[config.mk]
export PLATFORM = ihp-sg13g2
export DESIGN_NAME = mynand_3
export DESIGN_NICKNAME = d
export VERILOG_FILES = /design/src/rtl/mynand_pkg.sv /design/src/rtl/mynand_3_not.sv /design/src/rtl/mynand_3.sv
export SDC_FILE = /design/constraint.sdc
export NUM_CORES = 1
export LEC_CHECK = 0
export BUFFER_PORTS_ARGS = -buffer_cell sg13g2_buf_2
export CAP_MARGIN = 10
export CORE_AREA = 24 24 87 90
export CTS_BUF_LIST = sg13g2_buf_16
export CTS_CLUSTER_DIAMETER = 80
export DETAILED_ROUTE_END_ITERATION = 7
export DIE_AREA = 0 0 111 114
export PLACE_DENSITY = 0.34
export SLEW_MARGIN = 5
export SYNTH_ARGS = -nofsm -noshare
export SYNTH_HDL_FRONTEND = slang
export SYNTH_SLANG_ARGS = --single-unit
export TNS_END_PERCENT = 10
[constraint.sdc]
create_clock -name clk -period 1.2 [get_ports clk]
set_input_delay 0.12 -clock clk [delete_from_list [all_inputs] [get_ports clk]]
set_output_delay 0.12 -clock clk [all_outputs]
set_load 0.01 [all_outputs]
[src/rtl/mynand_pkg.sv]
// ---------------------------------------------------------------------------
// mynand_pkg
// Shared constants and types for the delayed three-input NAND cell
// (mynand_3) and its helper inverter (mynot).
//
// Contents:
//   CNT_W    width of the pending-transition counter
//   MAX_DLY  largest delay, in clock cycles, the counter can represent
//   Y_RST    value of y after reset (NAND of idle-low inputs)
//   cnt_t    counter type
//   dir_e    direction of a pending output transition
//   dly_ok   true when a delay parameter lies inside 1..MAX_DLY
// ---------------------------------------------------------------------------
package mynand_pkg;

   localparam int   CNT_W   = 4;
   localparam int   MAX_DLY = 15;
   localparam logic Y_RST   = 1'b1;

   typedef logic [CNT_W-1:0] cnt_t;

   // A rise is driven by a single PMOS, a fall by the three-NMOS stack,
   // so the direction alone selects which delay applies.
   typedef enum logic {
      DIR_FALL = 1'b0,
      DIR_RISE = 1'b1
   } dir_e;

   // Used at elaboration to reject delay parameters the counter cannot hold.
   function automatic bit dly_ok(input int dly);
      return (dly >= 1) && (dly <= MAX_DLY);
   endfunction

endpackage

[src/rtl/mynand_3_not.sv]
// ---------------------------------------------------------------------------
// mynot
// Purely combinational inverter. No clock, no reset.
// Used by mynand_3 to derive y_bar from the registered output.
//
// Ports:
//   a  input   1  value to invert
//   y  output  1  NOT a
// ---------------------------------------------------------------------------
module mynot (
   input  logic a,
   output logic y
);

   assign y = ~a;

endmodule

[src/rtl/mynand_3.sv]
// ---------------------------------------------------------------------------
// mynand_3
// Clocked model of a three-input NAND gate with separate rise and fall
// delays and inertial filtering. The output only follows the NAND of the
// inputs once the new value has been seen on D consecutive rising edges,
// where D is RISE_DLY for a 0->1 transition and FALL_DLY for 1->0. Shorter
// pulses are swallowed.
//
// Parameters:
//   RISE_DLY  cycles for y 0->1, legal range 1..15 (default 2)
//   FALL_DLY  cycles for y 1->0, legal range 1..15 (default 4)
//
// Ports:
//   clk    input   1  sole clock, rising edge
//   rst    input   1  synchronous, active-high reset (y <= 1, counter <= 0)
//   a      input   1  NAND input 1
//   b      input   1  NAND input 2
//   c      input   1  NAND input 3
//   y      output  1  registered, delayed NAND result
//   y_bar  output  1  NOT y, present only when MYNAND_3_YBAR_EN is defined
//
// Configuration macro:
//   MYNAND_3_YBAR_EN  adds the y_bar port and one mynot instance driving it
// ---------------------------------------------------------------------------
module mynand_3
   import mynand_pkg::*;
#(
   parameter int RISE_DLY = 2,
   parameter int FALL_DLY = 4
) (
   input  logic clk,
   input  logic rst,
   input  logic a,
   input  logic b,
   input  logic c,
   output logic y
`ifdef MYNAND_3_YBAR_EN
   ,
   output logic y_bar
`endif
);

   // Delays are compared against counter+1, which can reach MAX_DLY+1,
   // so the comparison is done one bit wider than the counter itself.
   localparam logic [CNT_W:0] RISE_D  = (CNT_W+1)'(RISE_DLY);
   localparam logic [CNT_W:0] FALL_D  = (CNT_W+1)'(FALL_DLY);
   localparam logic [CNT_W:0] CNT_ONE = (CNT_W+1)'(1);

   // Reject delays the 4-bit counter cannot represent (and zero, which
   // would mean a transition faster than a plain register).
   if (!dly_ok(RISE_DLY)) begin : g_bad_rise_dly
      $error("mynand_3: RISE_DLY=%0d outside legal range 1..%0d", RISE_DLY, MAX_DLY);
   end
   if (!dly_ok(FALL_DLY)) begin : g_bad_fall_dly
      $error("mynand_3: FALL_DLY=%0d outside legal range 1..%0d", FALL_DLY, MAX_DLY);
   end

   logic             n;
   dir_e             dir;
   logic [CNT_W:0]   dly_sel;
   logic [CNT_W:0]   cnt_inc;
   cnt_t             cnt_q;
   cnt_t             cnt_d;
   logic             y_q;
   logic             y_d;

   // Next-state logic. When the target agrees with the output any pending
   // transition is cancelled by clearing the counter, which is what gives
   // the inertial behaviour: a reversal mid-count always restarts from zero.
   // When they differ, the counter advances until it has seen the target on
   // D consecutive edges, at which point the output commits to the target.
   always_comb begin
      n       = ~(a & b & c);
      dir     = n ? DIR_RISE : DIR_FALL;
      dly_sel = (dir == DIR_RISE) ? RISE_D : FALL_D;
      cnt_inc = {1'b0, cnt_q} + CNT_ONE;
      y_d     = y_q;
      cnt_d   = '0;
      if (n != y_q) begin
         if (cnt_inc >= dly_sel) begin
            y_d   = n;
            cnt_d = '0;
         end else begin
            cnt_d = cnt_inc[CNT_W-1:0];
         end
      end
   end

   // State register. Reset overrides any pending transition and returns the
   // cell to the NAND of idle-low inputs.
   always_ff @(posedge clk) begin
      if (rst) begin
         y_q   <= Y_RST;
         cnt_q <= '0;
      end else begin
         y_q   <= y_d;
         cnt_q <= cnt_d;
      end
   end

   assign y = y_q;

`ifdef MYNAND_3_YBAR_EN
   // y_bar is taken from the registered output, so it carries no
   // combinational path from a/b/c either.
   mynot u_ybar_not (
      .a (y_q),
      .y (y_bar)
   );
`endif

endmodule

[ihp-sg13g2_excerpts/config.mk]
# Excerpt of ihp-sg13g2/config.mk
# The design's config.mk overrides what is set with ?=.
export DONT_USE_CELLS += \
sg13g2_lgcp_1 \
sg13g2_sighold \
sg13g2_slgcp_1 \
sg13g2_dfrbp_2
export MIN_ROUTING_LAYER    ?= Metal2
export MAX_ROUTING_LAYER    ?= Metal5
[ihp-sg13g2_excerpts/tech.lef]
# Excerpt of ihp-sg13g2/lef/sg13g2_tech.lef
LAYER Metal2
  TYPE ROUTING ;
  DIRECTION VERTICAL ;
  PITCH 0.48 ;
  WIDTH 0.20 ;
END Metal2
LAYER Metal3
  TYPE ROUTING ;
  DIRECTION HORIZONTAL ;
  PITCH 0.42 ;
  WIDTH 0.20 ;
END Metal3
LAYER Metal4
  TYPE ROUTING ;
  DIRECTION VERTICAL ;
  PITCH 0.48 ;
  WIDTH 0.20 ;
END Metal4
LAYER Metal5
  TYPE ROUTING ;
  DIRECTION HORIZONTAL ;
  PITCH 0.42 ;
  WIDTH 0.20 ;
END Metal5
# Excerpt of ihp-sg13g2/lef/sg13g2_stdcell.lef
SITE CoreSite
  CLASS CORE ;
  SIZE 0.48 BY 3.78 ;
END CoreSite
[ihp-sg13g2_excerpts/setRC.tcl]
# Excerpt of ihp-sg13g2/setRC.tcl
# Resistance in kohm and capacitance in pF, per um of wire. Final timing uses extracted values instead.
set_layer_rc -layer Metal2 -resistance 2.53519E-03 -capacitance 1.69121E-04
set_layer_rc -layer Metal3 -resistance 1.54329E-03 -capacitance 1.82832E-04
set_layer_rc -layer Metal4 -resistance 6.31424E-04 -capacitance 1.66454E-04
set_layer_rc -layer Metal5 -resistance 6.84051E-04 -capacitance 8.57431E-05
set_wire_rc -signal -resistance 2.07259E-03 -capacitance 1.73072E-04
set_wire_rc -clock -resistance 2.48603E-03 -capacitance 1.44812E-04
[ihp-sg13g2_excerpts/cells.lib]
/* Parts of the Liberty data used for synthesis and timing (excerpt, values as in the source).
   Cells: for some kinds of gate, the type with the most total area after synthesis of run 1. It
   also covers part of the worst setup path after synthesis of run 1. Some of that path's arcs have
   their delay table, with only the index points near the path's slews and loads. Other cells,
   attributes and tables are omitted. */
/* ihp-sg13g2/lib/sg13g2_stdcell_typ_1p20V_25C.lib */
library (sg13g2_stdcell_typ_1p20V_25C) {
  delay_model : table_lookup;
  capacitive_load_unit (1,pf);
  leakage_power_unit : "1pW";
  time_unit : "1ns";
  voltage_unit : "1V";
  input_threshold_pct_fall : 50;
  input_threshold_pct_rise : 50;
  nom_temperature : 25;
  nom_voltage : 1.2;
  output_threshold_pct_fall : 50;
  output_threshold_pct_rise : 50;
  slew_lower_threshold_pct_fall : 20;
  slew_lower_threshold_pct_rise : 20;
  slew_upper_threshold_pct_fall : 80;
  slew_upper_threshold_pct_rise : 80;
  operating_conditions (sg13g2_stdcell_typ_1p20V_25C) {
    process : 1;
    temperature : 25;
    voltage : 1.2;
  }
  lu_table_template (TIMING_DELAY_7x7ds1) {
    variable_1 : input_net_transition;
    variable_2 : total_output_net_capacitance;
  }
  cell (sg13g2_and4_1) {
    area : 14.5152;
    cell_leakage_power : 151.909;
    pin (X) {
      direction : "output";
      function : "(A*B*C*D)";
    }
    pin (A) {
      direction : "input";
      capacitance : 0.00236977;
    }
    pin (B) {
      direction : "input";
      capacitance : 0.00249579;
    }
    pin (C) {
      direction : "input";
      capacitance : 0.00249119;
    }
    pin (D) {
      direction : "input";
      capacitance : 0.00249915;
    }
  }
  cell (sg13g2_dfrbpq_1) {
    area : 48.9888;
    cell_leakage_power : 510.516;
    pin (Q) {
      direction : "output";
      function : "IQ";
      timing () {
        related_pin : "CLK";
        timing_sense : non_unate;
        timing_type : rising_edge;
        cell_fall (TIMING_DELAY_7x7ds1) {
          index_1 ("0.0186, 0.0966");
          index_2 ("0.001, 0.0234");
          values ( \
            "0.154285, 0.209118", \
            "0.191894, 0.246853" \
          );
        }
      }
    }
    pin (CLK) {
      direction : "input";
      capacitance : 0.00276968;
    }
    pin (D) {
      direction : "input";
      capacitance : 0.00141962;
    }
    pin (RESET_B) {
      direction : "input";
      capacitance : 0.00508666;
    }
    ff (IQ,IQN) {
      clear : "RESET_B'";
      clocked_on : "CLK";
      next_state : "D";
    }
  }
  cell (sg13g2_mux2_1) {
    area : 18.144;
    cell_leakage_power : 246.339;
    pin (X) {
      direction : "output";
      function : "(!S*A0)+(S*A1)";
    }
    pin (A0) {
      direction : "input";
      capacitance : 0.00278055;
    }
    pin (A1) {
      direction : "input";
      capacitance : 0.00288461;
    }
    pin (S) {
      direction : "input";
      capacitance : 0.00505031;
    }
  }
  cell (sg13g2_nand3b_1) {
    area : 12.7008;
    pin (Y) {
      direction : "output";
      function : "!(!A_N*B*C)";
      timing () {
        related_pin : "B";
        timing_sense : negative_unate;
        timing_type : combinational;
        cell_fall (TIMING_DELAY_7x7ds1) {
          index_1 ("0.0186, 0.0966");
          index_2 ("0.001, 0.0234");
          values ( \
            "0.0562315, 0.19242", \
            "0.0810279, 0.225939" \
          );
        }
      }
    }
    pin (A_N) {
      direction : "input";
      capacitance : 0.00222256;
    }
    pin (B) {
      direction : "input";
      capacitance : 0.00297309;
    }
    pin (C) {
      direction : "input";
      capacitance : 0.00298984;
    }
  }
  cell (sg13g2_nor2_1) {
    area : 7.2576;
    cell_leakage_power : 82.9235;
    pin (Y) {
      direction : "output";
      function : "!(A+B)";
    }
    pin (A) {
      direction : "input";
      capacitance : 0.00304068;
    }
    pin (B) {
      direction : "input";
      capacitance : 0.00291906;
    }
  }
  cell (sg13g2_nor4_1) {
    area : 10.8864;
    pin (Y) {
      direction : "output";
      function : "!(A+B+C+D)";
      timing () {
        related_pin : "A";
        timing_sense : negative_unate;
        timing_type : combinational;
        cell_rise (TIMING_DELAY_7x7ds1) {
          index_1 ("0.0186, 0.0966, 0.174");
          index_2 ("0.001, 0.0234");
          values ( \
            "0.11587, 0.382602", \
            "0.141161, 0.408673", \
            "0.158012, 0.427982" \
          );
        }
      }
    }
    pin (A) {
      direction : "input";
      capacitance : 0.00298675;
    }
    pin (B) {
      direction : "input";
      capacitance : 0.003003;
    }
    pin (C) {
      direction : "input";
      capacitance : 0.00297233;
    }
    pin (D) {
      direction : "input";
      capacitance : 0.00283259;
    }
  }
  cell (sg13g2_or2_2) {
    area : 10.8864;
    pin (X) {
      direction : "output";
      function : "(A+B)";
      timing () {
        related_pin : "B";
        timing_sense : positive_unate;
        timing_type : combinational;
        cell_rise (TIMING_DELAY_7x7ds1) {
          index_1 ("0.0966, 0.174, 0.3294");
          index_2 ("0.001, 0.0468, 0.078");
          values ( \
            "0.102294, 0.174421, 0.217997", \
            "0.128469, 0.202712, 0.246251", \
            "0.166148, 0.244875, 0.288163" \
          );
        }
      }
    }
    pin (A) {
      direction : "input";
      capacitance : 0.00245609;
    }
    pin (B) {
      direction : "input";
      capacitance : 0.00228363;
    }
  }
}
Use of the excerpt's cells after synthesis of run 1.
Instances and area: dfrbpq_1 (count 5, total area 244.9 um^2); mux2_1 (count 1, total area 18.1 um^2); and4_1 (count 1, total area 14.5 um^2); nor2_1 (count 2, total area 14.5 um^2); nand3b_1 (count 1, total area 12.7 um^2); nor4_1 (count 1, total area 10.9 um^2); or2_2 (count 1, total area 10.9 um^2); other types (9) (count 9, total area 85.3 um^2); total (count 21, total area 411.9 um^2).

Worst setup path after synthesis of run 1, arc by arc. No wires, ideal clock.

Path type: register -> register. Clock arrival at the launching flip-flop: 0.0000 ns.

Arcs: dfrbpq_1 (timing arc CLK to Q, edge in and out rise to fall, slew at the input 0.0000 ns, load 0.0144 pF, arc delay 0.1780 ns, arrival at the output 0.1780 ns); nor4_1 (timing arc A to Y, edge in and out fall to rise, slew at the input 0.0528 ns, load 0.0023 pF, arc delay 0.1429 ns, arrival at the output 0.3209 ns); or2_2 (timing arc B to X, edge in and out rise to rise, slew at the input 0.1054 ns, load 0.0031 pF, arc delay 0.1086 ns, arrival at the output 0.4294 ns); nand3b_1 (timing arc B to Y, edge in and out rise to fall, slew at the input 0.0246 ns, load 0.0014 pF, arc delay 0.0608 ns, arrival at the output 0.4902 ns).

Arrival time: 0.4902 ns. Data required time: 1.0746 ns. Path slack: 0.5844 ns.

==> flow_summary.toml, run 1 <==
[status]
status = "complete, no violations"

[yosys]
synthMuxAreaShare = 0.0441
syn_area_per_cell_um2 = 19.6
synth_simple_gate_area_share = 0.278
synthCells = 21
synth_xor_area_frac = 0.0352
synth_seq_cells = 5
yosys_warnings = 1
synth_cell_types = 16
synth_comb_area_leader = "simple AND/OR/NAND/NOR gates"
seq_area_frac_synth = 0.595
synth_compound_gate_area_share = 0
syn_area_um2 = 412

[sta]
max_freq_mhz = 1500
rsz0062_at_grt = "false"
finalMaxSlewViolations = 0
worst_slack_ns = 0.535
setup_viol = 0
finalCriticalPeriod_ns = 0.665
slew_headroom = 0.943
fin_crit_sh = 0.554
timing.final.hold_violations = 0
worst_slew_pin_slew_ns = 0.144
final.setup.tns_ns = 0
fanout_violations = 0
finClkSkew_ns = 0.000285

[pwr]
comb_power_share = 0.025
finalPower_mw = 0.686
netSwitchingFraction = 0.122
leakagePower_nw = 199
p_int_mw = 0.602
clkPwrFrac = 0.640
p_sw_mw = 0.0838
ir_drop_mv = 2.36
power_frac_seq = 0.335
power.density_mw_per_mm2 = 1080

[route]
first_pass_iters = 2
routedWlPerCell_um = 18.5
viasPerCell = 4.63
vias = 162
drc = 0
routed_wl_um = 649
drtIter0Drc = 14
ant_nets = 0

[finish]
design_area_um2 = 635
final_net_count = 41
drive_gt1_frac = 0.286
syn2layout_area_growth_pct = 54.2
layout_common_cells = "5 x dfrbpq_1, 5 x tiehi, 5 x buf_2"
diodes = 0

[global_route]
grtUsagemetal4 = 0
grt_overflow = 0
grt_usage = 0.00978
antenna_found_initial = 0
busiest_layer = "Metal3"
grt_pass1_wl_mm = 1.02
grt_pass1_vias = 176
grt_start_max_net_pins = 6
use_metal2 = 0.0147
gr-usage-metal3 = 0.0230

[setup_path]
criticalPathCategory = "reg2reg"
cp.arrival_ns = 0.66
end_kind = "flip-flop"
crit_fanout = 4
slowest_delay_ns = 0.20
slowest_stage = "dfrbpq_1"
start_kind = "flip-flop"
crit_chain = "nor4_1, or2_2, nand3b_1"
crit_required_ns = 1.19

[clocking]
post-cts-setup-buffer-count = 0
cts_tree = "built"
numCtsBuffers = 3
htreeDepth = 1
clk_pin_slew_ns = 0.02
cts_buffer_depth = 2
holdBufCountCts = 0
cts_resized = 0
worstSkewPairLatency_ns = 0.12
cts-root-buf = "buf_16"
cts_sinks = 5

[run]
drv_cap = 0

[floorplanning]
die_w_um = 111
nWellTaps = 0
core_area_mm2 = 0.00380
ios = 6
die_h_um = 114
num_rows = 16
initial_core_util = 0.108
die_area_mm2 = 0.0127

[placement]
place_ws_ns = 0.503
dp.final_hpwl_um = 547
port_buffers = 5
post_dp_cell_area_um2 = 494
gp_congestion = 0.484

[hold_path]
hold_path_class = "in2reg"
-- registers in the layout, summed over array words and instances, names as in the netlist --
signal,flops
cnt_q,4
y,1
-- per-layer routing --
metal	wire [um]	vias to the layer above
Metal1	-	98
Metal2	265	64
Metal3	384	0
Metal4	0	0
Metal5	0	-
-- power groups by stage --
stage | Combinational [mW] | Clock, mW | Sequential, mW
after floorplan | 0.0101 | 0 | 0.231
after global placement | 0.0175 | 0 | 0.231
after detailed placement | 0.0174 | 0 | 0.231
after CTS | 0.0175 | 0.444 | 0.230
after global routing | 0.0199 | 0.455 | 0.230
final | 0.0174 | 0.438 | 0.230
-- cells in the mapped netlist (all sizes together) --
library cell  number  area share
dfrbpq             5        0.59
and3               2       0.062
nor2               2       0.035
and4               1       0.035
inv                1       0.013
mux2               1       0.044
nand2              1       0.018
nand3              1       0.022
nand3b             1       0.031
nor3               1       0.022
nor4               1       0.026
or2                1       0.026
tiehi              1       0.018
tielo              1       0.018
xor2               1       0.035
-- per-stage QoR --
stage / instances / util / hold WS, ns
after floorplan: 26 / - / 0.229
after global placement: 31 / 0.130 / 0.305
after detailed placement: 31 / 0.130 / 0.308
after CTS: 35 / 0.167 / 0.184
after global routing: 35 / 0.167 / 0.187
final: 35 / 0.167 / 0.187
-- final cells by class --
cell class | instances | area, um^2
clock buffer | 3 | 136
clock inverter | 1 | 5.44
fill | 289 | 3170
inverter | 1 | 5.44
multi-input combinational | 13 | 147
sequential | 5 | 245
tie | 7 | 50.8
timing repair buffer | 5 | 45.4
-- final timing paths --
kind | start | to | slack (ns) | depth (start not counted)
max | cnt_q[0] | y | 0.54 | 3
min | rst | y | 0.19 | 2
max reg2reg | cnt_q[0] | y | 0.54 | 3
min reg2reg | y | cnt_q[1] | 0.33 | 1
-- cells by family (layout without fill, tap and decap cells) --
| group | Yosys count | in the layout |
|---|---|---|
| buffers and inverters | 1 | 10 |
| xor gates and xnor gates | 1 | 1 |
| and+or+nand+nor | 11 | 11 |
| DFF | 5 | 5 |
| muxes | 1 | 1 |
| other | 2 | 7 |
-- critical path, delay by kind of cell, from the launching register on --
family | cells | cell delay [ns]
DFF | 1 | 0.20
and+or+nand+nor | 3 | 0.35
(Power assumes the default switching activity.)
==> run 2, diff against run 1 <==
--- a/config.mk
+++ b/config.mk
@@ -5,6 +5,7 @@
 export SDC_FILE = /design/constraint.sdc
 export NUM_CORES = 1
 export LEC_CHECK = 0
+export ABC_AREA = 1
 export BUFFER_PORTS_ARGS = -buffer_cell sg13g2_buf_2
 export CAP_MARGIN = 10
 export CORE_AREA = 24 24 87 90
==> constraint.sdc (replaced) <==
create_clock -name clk -period 0.8 [get_ports clk]
set_input_delay 0.08 -clock clk [delete_from_list [all_inputs] [get_ports clk]]
set_output_delay 0.08 -clock clk [all_outputs]
set_load 0.01 [all_outputs]
==> flow_summary.toml, run 2 <==
[clocking]
post-cts-setup-buffer-count = 0
htreeDepth = 1
cts_tree = "built"
cts-root-buf = "buf_16"
holdBufCountCts = 0
cts_sinks = 5
cts_buffer_depth = 2
worstSkewPairLatency_ns = 0.12
cts_resized = 0
clk_pin_slew_ns = 0.02
numCtsBuffers = 3

[finish]
layout_common_cells = "5 x nand2_1, 5 x inv_1, 5 x dfrbpq_1, 5 x tiehi, 5 x buf_2"
multi_input_area_um2 = 134
largest_register = "cnt_q"
fin_util = 0.168
reg.largest.list = "cnt_q (4), y (1)"
drive_gt1_frac = 0.256
diodes = 0
fillers = 288
regArea_um2 = 245
syn2layout_area_growth_pct = 53.7
largest_reg_flops = 4
final_net_count = 45

[pwr]
power.density_mw_per_mm2 = 1610
ir_drop_mv = 6.57
leakagePower_nw = 200

[setup_path]
end_kind = "flip-flop"
start_kind = "flip-flop"
cp.arrival_ns = 0.66
crit_fanout = 3
crit_required_ns = 0.78
criticalPathCategory = "reg2reg"

[yosys]
synth_xor_area_frac = 0.0349
syn_area_per_cell_um2 = 16.6
synth_comb_area_leader = "simple AND/OR/NAND/NOR gates"
synth_simple_gate_area_share = 0.266
synthCells = 25
synthTopCellsByCount = "5 x dfrbpq_1, 5 x nand2_1, 4 x inv_1"
synth_cell_types = 12
synth_ff_type = "dfrbpq_1"
seq_area_frac_synth = 0.590
synth_largest_area_cell = "dfrbpq_1"
netlist.area_leader.share = 0.590
synth_seq_cells = 5
synthMuxAreaShare = 0
synth_area_leaders = "dfrbpq_1 59%, nand2_1 8.7%, inv_1 5.2%"
syn_area_um2 = 415
yosys_warnings = 1
synth_compound_gate_area_share = 0.0218

[global_route]
grt_overflow = 0
grt_start_max_net_pins = 5
use_metal2 = 0.0220
antenna_found_initial = 0
busiest_layer = "Metal2"
grt_pass1_vias = 173
grt_pass1_wl_um = 964
gr-usage-metal3 = 0.0128
grt_usage = 0.00838
grtUsagemetal4 = 0

[floorplanning]
die_h_um = 114
nWellTaps = 0
die_area_mm2 = 0.0127
ios = 6
num_rows = 16
die_w_um = 111
core_area_mm2 = 0.00380
initial_core_util = 0.109

[sta]
fin_crit_sh = 0.845
rsz0062_at_grt = "false"
slew_headroom = 0.952
setup_viol = 0
finalCriticalPeriod_ns = 0.676
timing.final.hold_violations = 0
finClkSkew_ns = 0.000101
hold_ws_ns = 0.147
final.setup.tns_ns = 0
worst_slew_pin_slew_ns = 0.119
finalMaxSlewViolations = 0
worst_slack_ns = 0.124
max_freq_mhz = 1480
fanout_violations = 0

[route]
vias = 158
routedWlPerCell_um = 15.6
drc = 0
first_pass_iters = 2
routed_wl_um = 610
viasPerCell = 4.05
drtIter0Drc = 10
ant_nets = 0

[placement]
port_buffers = 5
place_ws_ns = 0.112
gp_congestion = 0.453
dp.final_hpwl_um = 508

[hold_path]
hold_path_class = "in2reg"

[run]
drv_cap = 0

[status]
status = "complete, no violations"
-- run 2: cell types whose count changed after synthesis, sizes merged, moves of 2 or more --
cell,previous run,this run
and3,2,0
nor2,2,0
nand2,1,6
nor3,1,3
inv,1,4
-- run 2: metrics by stage --
step                instances  instance area [um^2]  power [mW]
finish                     39                   639        1.03
global route               39                   639        1.05
CTS                        39                   639        1.04
detailed placement         35                   497       0.371
global placement           35                   497       0.371
floorplan                  30                   452       0.358
-- run 2: path summary, 6_finish.rpt --
path / startpoint / end / slack [ns] / depth (start not counted)
max reg2reg: cnt_q[0] / cnt_q[1] / 0.12 / 5
min reg2reg: cnt_q[0] / cnt_q[0] / 0.28 / 1
max: cnt_q[0] / cnt_q[1] / 0.12 / 5
min: rst / y / 0.15 / 3
-- run 2: cell families (layout without fill, tap and decap cells) --
| family | count (synthesis) | after routing |
|---|---|---|
| AO/OA/AOI/OAI | 1 | 1 |
| XOR/XNOR | 1 | 1 |
| buffers and inverters | 4 | 13 |
| flip-flops | 5 | 5 |
| other | 2 | 7 |
| AND/OR/NAND/NOR | 12 | 12 |
-- run 2: area by class of cell --
class / instances / area share
flip-flops and latches: 5 / 0.384
clock buffers: 3 / 0.213
multi-input cells: 14 / 0.210
tie cells: 7 / 0.0795
repair buffers: 5 / 0.0710
inverters: 4 / 0.0341
clock inverters: 1 / 0.00852
-- run 2: per-layer routing --
layer   routed length (um)  vias up
Metal1                   -      103
Metal2                 431       55
Metal3                 179        0
Metal4                   0        0
Metal5                   0        -
-- run 2: worst max-delay path, stage by stage, from the launching register on --
cell	delay [ns]
dfrbpq_1	0.18
nand2_1	0.04
inv_1	0.04
nor3_2	0.10
nand2_2	0.08
nor3_1	0.10
-- run 2: power breakdown --
part	internal (mW)	total, mW	switching (mW)
clock	0.547	0.661	0.114
sequential	0.340	0.343	0.00329
combinational	0.0114	0.0255	0.0140
